[config.mk]
export PLATFORM = ihp-sg13g2
export DESIGN_NAME = pcs_64b66b_encoder
export DESIGN_NICKNAME = d
export VERILOG_FILES = /design/src/rtl/pcs_pkg.sv /design/src/rtl/pcs_66b_classify.sv /design/src/rtl/pcs_64b66b_encoder.sv
export SDC_FILE = /design/constraint.sdc
export NUM_CORES = 1
export LEC_CHECK = 0
export BUFFER_PORTS_ARGS = -buffer_cell sg13g2_buf_2
export CORE_ASPECT_RATIO = 0.75
export CORE_UTILIZATION = 35
export DETAILED_ROUTE_END_ITERATION = 6
export HOLD_SLACK_MARGIN = 0.06
export MAX_ROUTING_LAYER = Metal4
export PLACE_DENSITY = 0.64
export SYNTH_ARGS = -nofsm -noshare
export SYNTH_HDL_FRONTEND = slang
export SYNTH_SLANG_ARGS = --single-unit
[constraint.sdc]
create_clock -name clk -period 5.5 [get_ports clk]
set_clock_uncertainty 0.2 [all_clocks]
set_input_delay 0.825 -clock clk [delete_from_list [all_inputs] [get_ports clk]]
set_output_delay 0.825 -clock clk [all_outputs]
set_load 0.01 [all_outputs]
[src/rtl/pcs_pkg.sv]
// Shared constants and types for the 64b/66b transmit PCS: MII control
// characters, 7-bit control codes, block types, sync headers and FSM/class enums.
package pcs_pkg;

  localparam logic [7:0] CH_IDLE  = 8'h07;
  localparam logic [7:0] CH_START = 8'hFB;
  localparam logic [7:0] CH_TERM  = 8'hFD;
  localparam logic [7:0] CH_ERROR = 8'hFE;

  localparam logic [6:0] C7_IDLE  = 7'h00;
  localparam logic [6:0] C7_ERROR = 7'h1E;

  localparam logic [7:0] BT_C  = 8'h1E;
  localparam logic [7:0] BT_S0 = 8'h78;
  localparam logic [7:0] BT_S4 = 8'h33;
  localparam logic [7:0] BT_T0 = 8'h87;
  localparam logic [7:0] BT_T1 = 8'h99;
  localparam logic [7:0] BT_T2 = 8'hAA;
  localparam logic [7:0] BT_T3 = 8'hB4;
  localparam logic [7:0] BT_T4 = 8'hCC;
  localparam logic [7:0] BT_T5 = 8'hD2;
  localparam logic [7:0] BT_T6 = 8'hE1;
  localparam logic [7:0] BT_T7 = 8'hFF;

  localparam logic [1:0] SYNC_DATA = 2'b01;
  localparam logic [1:0] SYNC_CTRL = 2'b10;

  localparam logic [65:0] IDLE_BLOCK  = {56'h0, BT_C, SYNC_CTRL};
  localparam logic [65:0] ERROR_BLOCK = {{8{C7_ERROR}}, BT_C, SYNC_CTRL};

  typedef enum logic [2:0] {
    TX_INIT = 3'd0,
    TX_C    = 3'd1,
    TX_D    = 3'd2,
    TX_T    = 3'd3,
    TX_E    = 3'd4
  } tx_state_t;

  typedef enum logic [2:0] {
    WC_C  = 3'd0,
    WC_S0 = 3'd1,
    WC_S4 = 3'd2,
    WC_D  = 3'd3,
    WC_T  = 3'd4,
    WC_E  = 3'd5
  } word_class_t;

  // Only idle and error are legal in a control position; anything else
  // would already have made the word an E word.
  function automatic logic is_c_char(input logic [7:0] b);
    return (b == CH_IDLE) || (b == CH_ERROR);
  endfunction

  function automatic logic [6:0] ctrl_code(input logic [7:0] b);
    return (b == CH_IDLE) ? C7_IDLE : C7_ERROR;
  endfunction

  function automatic logic [7:0] term_type(input logic [2:0] k);
    logic [7:0] t;
    case (k)
      3'd0:    t = BT_T0;
      3'd1:    t = BT_T1;
      3'd2:    t = BT_T2;
      3'd3:    t = BT_T3;
      3'd4:    t = BT_T4;
      3'd5:    t = BT_T5;
      3'd6:    t = BT_T6;
      default: t = BT_T7;
    endcase
    return t;
  endfunction

endpackage

[src/rtl/pcs_66b_classify.sv]
// Combinational classifier: decides which block format an 8-lane MII word
// maps to and, for terminate words, which lane carries /T/.
module pcs_66b_classify
  import pcs_pkg::*;
(
  input  logic [63:0] i_txd,
  input  logic [7:0]  i_txc,
  output word_class_t o_class,
  output logic [2:0]  o_term_lane
);

  logic [7:0] w_cc;
  logic       w_found;

  always_comb begin
    for (int i = 0; i < 8; i++) begin
      w_cc[i] = is_c_char(i_txd[8*i +: 8]);
    end
  end

  always_comb begin
    o_class     = WC_E;
    o_term_lane = 3'd0;
    w_found     = 1'b0;
    if (i_txc == 8'h00) begin
      o_class = WC_D;
    end else if ((i_txc == 8'hFF) && (&w_cc)) begin
      o_class = WC_C;
    end else if ((i_txc == 8'h01) && (i_txd[7:0] == CH_START)) begin
      o_class = WC_S0;
    end else if ((i_txc == 8'h1F) && (&w_cc[3:0]) && (i_txd[39:32] == CH_START)) begin
      o_class = WC_S4;
    end else begin
      // Lane k holds /T/, lanes above it are control, lanes below are data.
      for (int k = 0; k < 8; k++) begin
        if (!w_found && (i_txd[8*k +: 8] == CH_TERM) &&
            (i_txc == (8'hFF << k)) && (&(w_cc | ~(8'hFE << k)))) begin
          w_found     = 1'b1;
          o_class     = WC_T;
          o_term_lane = 3'(k);
        end
      end
    end
  end

endmodule

[src/rtl/pcs_64b66b_encoder.sv]
// 64b/66b transmit encoder: classifies each MII word, tracks the transmit
// state machine and emits one 66-bit block (unscrambled) one cycle later.
module pcs_64b66b_encoder
  import pcs_pkg::*;
(
  input  logic        clk,
  input  logic        i_rst_n,
  input  logic        i_valid,
  input  logic [63:0] i_txd,
  input  logic [7:0]  i_txc,
  output logic        o_valid,
  output logic [65:0] o_block,
  output logic [15:0] o_err_cnt,
  output tx_state_t   o_dbg_state
);

  // Handshake: valid-only stream, no backpressure. A word is consumed on every
  // clk edge with i_valid=1; o_valid pulses for exactly one cycle per word.

  word_class_t w_class;
  logic [2:0]  w_term_lane;
  tx_state_t   r_state;
  tx_state_t   w_next_state;
  logic [63:0] w_payload;
  logic [65:0] w_enc_block;
  logic [65:0] w_block;
  logic        w_err;
  logic        r_valid;
  logic [65:0] r_block;
  logic [15:0] r_err_cnt;

  pcs_66b_classify u_classify (
    .i_txd       (i_txd),
    .i_txc       (i_txc),
    .o_class     (w_class),
    .o_term_lane (w_term_lane)
  );

  always_ff @(posedge clk or negedge i_rst_n) begin
    if (!i_rst_n) begin
      r_state <= TX_INIT;
    end else if (i_valid) begin
      r_state <= w_next_state;
    end
  end

  always_comb begin
    w_next_state = TX_E;
    case (r_state)
      TX_INIT, TX_C, TX_T: begin
        if (w_class == WC_C)                            w_next_state = TX_C;
        else if ((w_class == WC_S0) || (w_class == WC_S4)) w_next_state = TX_D;
        else                                            w_next_state = TX_E;
      end
      TX_D: begin
        // A start inside a packet is illegal; a terminate right after a start is fine.
        if (w_class == WC_D)      w_next_state = TX_D;
        else if (w_class == WC_T) w_next_state = TX_T;
        else                      w_next_state = TX_E;
      end
      TX_E: begin
        case (w_class)
          WC_C:               w_next_state = TX_C;
          WC_S0, WC_S4, WC_D: w_next_state = TX_D;
          WC_T:               w_next_state = TX_T;
          default:            w_next_state = TX_E;
        endcase
      end
      default: w_next_state = TX_E;
    endcase
  end

  // Control fields always sit at P[8+7m], data lanes at P[8m] for start
  // blocks and P[8+8m] for terminate blocks; the rest is zero fill.
  always_comb begin
    w_payload = 64'h0;
    case (w_class)
      WC_C: begin
        w_payload[7:0] = BT_C;
        for (int m = 0; m < 8; m++) begin
          w_payload[8+7*m +: 7] = ctrl_code(i_txd[8*m +: 8]);
        end
      end
      WC_S0: begin
        w_payload = {i_txd[63:8], BT_S0};
      end
      WC_S4: begin
        w_payload[7:0] = BT_S4;
        for (int m = 0; m < 4; m++) begin
          w_payload[8+7*m +: 7] = ctrl_code(i_txd[8*m +: 8]);
        end
        w_payload[63:40] = i_txd[63:40];
      end
      WC_T: begin
        w_payload[7:0] = term_type(w_term_lane);
        for (int m = 0; m < 7; m++) begin
          if (3'(m) < w_term_lane) w_payload[8+8*m +: 8] = i_txd[8*m +: 8];
        end
        for (int m = 1; m < 8; m++) begin
          if (3'(m) > w_term_lane) w_payload[8+7*m +: 7] = ctrl_code(i_txd[8*m +: 8]);
        end
      end
      default: w_payload = 64'h0;
    endcase
  end

  always_comb begin
    if (w_class == WC_D) w_enc_block = {i_txd, SYNC_DATA};
    else                 w_enc_block = {w_payload, SYNC_CTRL};
  end

  always_comb begin
    w_err   = (w_next_state == TX_E);
    w_block = w_err ? ERROR_BLOCK : w_enc_block;
  end

  always_ff @(posedge clk or negedge i_rst_n) begin
    if (!i_rst_n) begin
      r_valid   <= 1'b0;
      r_block   <= IDLE_BLOCK;
      r_err_cnt <= 16'h0;
    end else begin
      r_valid <= i_valid;
      if (i_valid) begin
        r_block <= w_block;
        if (w_err && (r_err_cnt != 16'hFFFF)) begin
          r_err_cnt <= r_err_cnt + 16'd1;
        end
      end
    end
  end

  assign o_valid     = r_valid;
  assign o_block     = r_block;
  assign o_err_cnt   = r_err_cnt;
  assign o_dbg_state = r_state;

endmodule

# Yosys cells after proc, flatten, opt, wreduce, memory -nomap -nowiden
# Cells that the tools add are included.
[op_classes]
n_addsub = 1
order_cmp = 14
n_eq_ne = 52
muxes = 92
n_reduce_logical = 59
[ops]
columns = ["op", "n"]
rows = [
  ["8-bit == test (second input constant)", 26],
  ["36-bit case mux with 4 select lines", 1],
  ["66-bit 2-to-1 mux", 2],
  ["24-bit case mux with 3 select lines", 1],
  ["8-bit by 3-bit == test with 1-bit output (second input constant)", 8],
  ["8-bit 2-to-1 mux", 7],
  ["7-bit 2-to-1 mux", 7],
  ["7-bit case mux with 7 select lines", 1],
  ["3-bit 2-to-1 mux", 16],
  ["1-bit 2-to-1 mux", 44],
  ["5-bit 2-to-1 mux", 8],
  ["1-bit logical AND", 27],
  ["3-bit by 2-bit == test with 1-bit output (second input constant)", 6],
  ["3-bit == test (second input constant)", 6],
  ["3-bit case mux with 3 select lines", 2],
  ["16-bit by 1-bit adder with 16-bit output (second input constant)", 1],
  ["16-bit inequality test (second input constant)", 1],
  ["3-bit > comparator (first input constant)", 4],
  ["4-bit case mux with 3 select lines", 1],
  ["3-bit by 1-bit == test with 1-bit output (second input constant)", 3],
  ["3-bit zero test", 3],
  ["1-bit logical OR", 9],
  ["3-bit < comparator (first input constant)", 3],
  ["8-bit by 1-bit == test with 1-bit output (second input constant)", 1],
  ["17 further kinds", 30],
]
[totals]
reg_bits = 86
elab_cells = 222

# Longest topological paths before layout
[logic_depth]
depth_word = 79
mapped_depth = 14
mapped_depth_nobuf = 9

# By module
# From an unflattened synthesis, not the netlist that was laid out.
[unflattened]
cells_unflattened = 625
hier_area_um2 = 9567.3
[modules_own_cells]
columns = ["module", "instances", "cells_per_inst", "area_per_inst_um2", "seq_area_each_um2"]
rows = [
  ["pcs_64b66b_encoder", 1, 505, 8399.0, 4213.0],
  ["pcs_66b_classify", 1, 120, 1168.3, 0.0],
]

# Least setup slack after synthesis
# OpenSTA, ideal clock, no wires.
[synth_timing]
path_type = "in2reg"
from = "input port i_txd[13]"
to = "register r_block[51] (netlist: o_block[51])"
setup_ps = 117
arrival_time_ps = 2328
slack_ps = 2854
stages = 12
n_path_buf = 3
cell_sequence = "and3_2 -> nand4_1 -> a221oi_1 -> nand4_1 -> nor4_2 -> a21oi_2 -> and3_1 -> buf_4 -> buf_16 -> buf_8 -> nor3_2 -> a21o_1"
[synth_via]
elab_chain_cells = 78
word_cells_on_any_way = 118
cone_classes = "order compare: 2; eq/ne: 8; mux: 69; reduce/logical: 39"
[synth_lines]
columns = ["element", "line", "rtl"]
rows = [
  ["start, declared", "pcs_64b66b_encoder.sv:9", "input logic [63:0] i_txd,"],
  ["branches (longest 77 deep; another with 8-bit by 3-bit == test with 1-bit output)", "--", ""],
  ["66-bit 2-to-1 mux (*)", "pcs_64b66b_encoder.sv:114", "w_block = w_err ? ERROR_BLOCK : w_enc_block;"],
  ["end signal, assigned", "pcs_64b66b_encoder.sv:125", "r_block <= w_block;"],
  ["end, declared", "pcs_64b66b_encoder.sv:29", "logic [65:0] r_block;"],
]
# Mark *: on every way between the ends. The select of a mux whose other input is x is not followed.
# A chain may end at the register's enable or synchronous reset.

# Worst setup path in the final report
[layout_timing]
from = "input port i_txd[24]"
to = "register r_err_cnt[6] (netlist: o_err_cnt[6])"
[layout_via]
elab_chain_cells = 79
word_cells_on_any_way = 103
cone_classes = "eq/ne: 8; mux: 53; reduce/logical: 42"
[layout_lines]
columns = ["element", "line", "rtl"]
rows = [
  ["8-bit by 3-bit == test with 1-bit output or 8-bit == test (tied branches)", "pcs_pkg.sv:51", "return (b == CH_IDLE) || (b == CH_ERROR);"],
  ["1-bit logical OR", "pcs_pkg.sv:51", ""],
  ["7-bit AND reduction", "pcs_66b_classify.sv:37", "(i_txc == (8'hFF << k)) && (&(w_cc | ~(8'hFE << k)))) begin"],
  ["1-bit logical AND", "pcs_66b_classify.sv:37", ""],
  ["1-bit 2-to-1 mux", "pcs_66b_classify.sv:36", "if (!w_found && (i_txd[8*k +: 8] == CH_TERM) &&"],
  ["1-bit 2-to-1 mux", "pcs_66b_classify.sv:31", "end else if ((i_txc == 8'h1F) && (&w_cc[3:0]) && (i_txd[39:32] == CH_START)) begin"],
  ["1-bit 2-to-1 mux", "pcs_66b_classify.sv:29", "end else if ((i_txc == 8'h01) && (i_txd[7:0] == CH_START)) begin"],
  ["1-bit 2-to-1 mux", "pcs_66b_classify.sv:27", "end else if ((i_txc == 8'hFF) && (&w_cc)) begin"],
  ["[... 60 more ...]", "--", ""],
  ["3-bit 2-to-1 mux", "pcs_66b_classify.sv:29", ""],
  ["3-bit 2-to-1 mux (*)", "pcs_66b_classify.sv:27", ""],
  ["3-bit 2-to-1 mux (*)", "pcs_66b_classify.sv:25", "if (i_txc == 8'h00) begin"],
  ["branches (longest 4 deep; another with 3-bit by 1-bit == test with 1-bit output)", "--", ""],
  ["3-bit case mux with 3 select lines (*)", "pcs_64b66b_encoder.sv:49", "case (r_state)"],
  ["3-bit == test (*)", "pcs_64b66b_encoder.sv:113", "w_err = (w_next_state == TX_E);"],
  ["1-bit logical AND (*)", "pcs_64b66b_encoder.sv:126", "if (w_err && (r_err_cnt != 16'hFFFF)) begin"],
  ["2-bit AND reduction (no line) (*)", "--", ""],
  ["end signal, assigned", "pcs_64b66b_encoder.sv:127", "r_err_cnt <= r_err_cnt + 16'd1;"],
  ["end, declared", "pcs_64b66b_encoder.sv:30", "logic [15:0] r_err_cnt;"],
]
# Marks and branches as above.

==> run metrics <==
P per Cell Area 141.0 nW/um^2; Comb pwr share 0.127; worst-margin pin slew 0.4734 ns; drt wl/cell 33.63 um; setup bufs post-CTS 0; H-tree levels 4; top cell type by total area after synthesis dfrbpq_1; TNS Setup 0 ns; n_taps 0; CTS sink count 86; fraction of layout instances using a drive strength above 1 0.2314; die width 236.0 um; max frequency 0.3036 GHz; required time worst endpoint 5.48 ns; Worst-Skew Late Latency 0.30 ns; outcome finished, violations left; routed wire length 30.67 mm; # fillers 1875; WP buf/inv 4; Die Y 185.8 um; Layout area overhead 20.92%; final number of setup-violating endpoints 0; vias per inst 6.698; leakage 1.102 uW; Synth Instances 714; CP Class input port to flop; Antenna Nets Post-Route 0; Synth cell types 34; n_diodes 0; port bufs 160; worst vdd ir 3.325 mV; CTS clk-pin slew, worst paths 0.03 ns; Final Cycle Share 0.5988; Rows 39; Seq/Total Area, Yosys 0.3973; hold slack 0.09087 ns; Crit-path slowest cell a221oi_1; setup repair after global routing missed its margin false; Die ar. 43840 sq um; maxcap violations 0; via count 6109; DRT Pass-1 Iters 5; CTS tree done; Post-Syn Nets 789; Post-DP HPWL 25.76 mm; Starting Density 0.3586; total congestion overflow 0; top layer in use Metal4; critical path's top delay family simple AND/OR/NAND/NOR gates; first-pass GRT wire length 45.68 mm; Hold Crit Class flop to flop; Top Ports 161; First DRT Iteration DRCs 308; Yosys reg bits 86; Root Buffer buf_8; post-layout min period 3.294 ns; vias in the first global route 6576; Psw 361.2 uW; pin count of the biggest net entering global routing 17; Post-synth top cells 86 x dfrbpq_1, 85 x a22oi_1, 56 x inv_1; sw frac 0.1998; ys flop type dfrbpq_1; share of power burned in registers 0.517; count leader, synth dfrbpq_1; Crit. End Element flop; top cell type's share of synthesized area 0.3973; Final Hold Viols 0; Tot GR Track Use 0.1276; CP arrival 3.27 ns; CTS Hold Bufs 0; mapped cell area 10610 sq um; Routed Metal3 length 16.17 mm; Residual DRC 0; synth top area cells dfrbpq_1 40%, a22oi_1 8.7%, a21o_1 4.4%; crit path max fanout 8; post-CTS resize count 0; clk buf depth 2; slowest cell delay on critical path 0.43 ns; Worst setup SP type input port; Num CTS Buffers 17; DR WL Metal4 803 um; nets 979; Most Frequent Cell on Critical Path buf_1; worst path cell trace buf_2 -> and2_1 -> nand4_1 -> a221oi_1 -> and4_1 -> nor4_2 -> a21oi_2 -> and3_1 -> buf_1 -> buf_1 -> buf_1 -> nand4_1 -> xnor2_1; Core Footprint 29580 sq um; Int Pwr 1446 uW; Final Power 1808 uW; gpl congestion 0.7323; Slew Limit Fails 0; Clk network pwr share 0.356; Placed Cells 885; initial antenna violation count 0; synthesis warning total 1; max-fanout violation count 1; Slew headroom 0.8112; syn_area_per_cell 14.86 sq um; failing checks max-fanout violations; wl on Metal2 13.69 mm; Non-Filler Instances 912
==> flip-flops by register name, summed over array words and instances (netlist names) <==
name         cells
o_valid          1
o_err_cnt       16
o_dbg_state      3
o_block         66
==> cells in the final DEF, fill, tap and decap left out, drive strengths merged, types with 19 or more instances in the layout <==
| master | synthesis | final |
|---|---|---|
| nand2 | 40 | 40 |
| dfrbpq | 86 | 86 |
| inv | 56 | 66 |
| a22oi | 85 | 85 |
| nor3 | 46 | 46 |
| a21o | 37 | 37 |
| nor2 | 41 | 41 |
| a221oi | 19 | 19 |
| a21oi | 23 | 23 |
| nand4 | 39 | 39 |
| buf | 47 | 235 |
| nor2b | 22 | 22 |
| and2 | 28 | 28 |
==> layer usage <==
| metal | GRT usage | vias to the layer above |
|---|---|---|
| Metal1 | - | 3078 |
| Metal2 | 0.1918 | 2883 |
| Metal3 | 0.1770 | 148 |
| Metal4 | 0 | 0 |
| Metal5 | - | - |
==> path summary, 6_finish.rpt <==
kind / startpoint / cells after the start / end / slack, ns
setup / recovery: i_txd[24] / 13 / o_err_cnt[6] / 2.21
hold / removal: o_err_cnt[12] / 1 / o_err_cnt[12] / 0.09
setup reg to reg: o_dbg_state[2] / 11 / o_err_cnt[6] / 3.26
hold reg to reg: o_err_cnt[12] / 1 / o_err_cnt[12] / 0.09
max in group asynchronous: i_rst_n / 4 / o_block[29] / 3.69
min in group asynchronous: i_rst_n / 1 / o_err_cnt[3] / 0.58
==> power by group through the flow <==
| stage | registers [uW] | logic [uW] | clock network [uW] |
|---|---|---|---|
| floorplan | 951 | 107 | 0 |
| global placement | 944 | 231 | 0 |
| detailed placement | 944 | 232 | 0 |
| CTS | 937 | 233 | 654 |
| global route | 942 | 254 | 676 |
| finish | 936 | 229 | 643 |
==> area by class of cell <==
class | count | area [sq um] | area share
Clock buffer | 17 | 749.3 | 0.05842
Timing Repair Buffer | 218 | 1872 | 0.1460
Inverter | 56 | 304.8 | 0.02377
Sequential cell | 86 | 4213 | 0.3285
Multi-Input combinational cell | 525 | 5632 | 0.4391
Clock inverter | 10 | 54.43 | 0.004244
==> through the flow <==
step	util	area (sq um)	setup WS (ns)
after floorplan	-	10610	2.854
after global placement	0.4065	12020	2.050
after detailed placement	0.4065	12020	1.963
after CTS	0.4336	12830	2.284
after global routing	0.4336	12830	2.071
final	0.4336	12830	2.206
==> worst register-to-register path: cells and delay by family (launching register included) <==
family	cells	stage delay (ns)
buf+inv	4	0.71
simple gates	5	0.80
compound gates	1	0.07
flops	1	0.21
xor+xnor	1	0.12
==> cell families after synthesis <==
logic type,share of synthesized area
buffers and inverters,0.07187
and+or+nand+nor,0.3106
AOI/OAI and AO/OA,0.1925
muxes,0.008555
xor gates and xnor gates,0.01916
DFF,0.3973
Note: power is estimated with default switching activity, not from simulation.
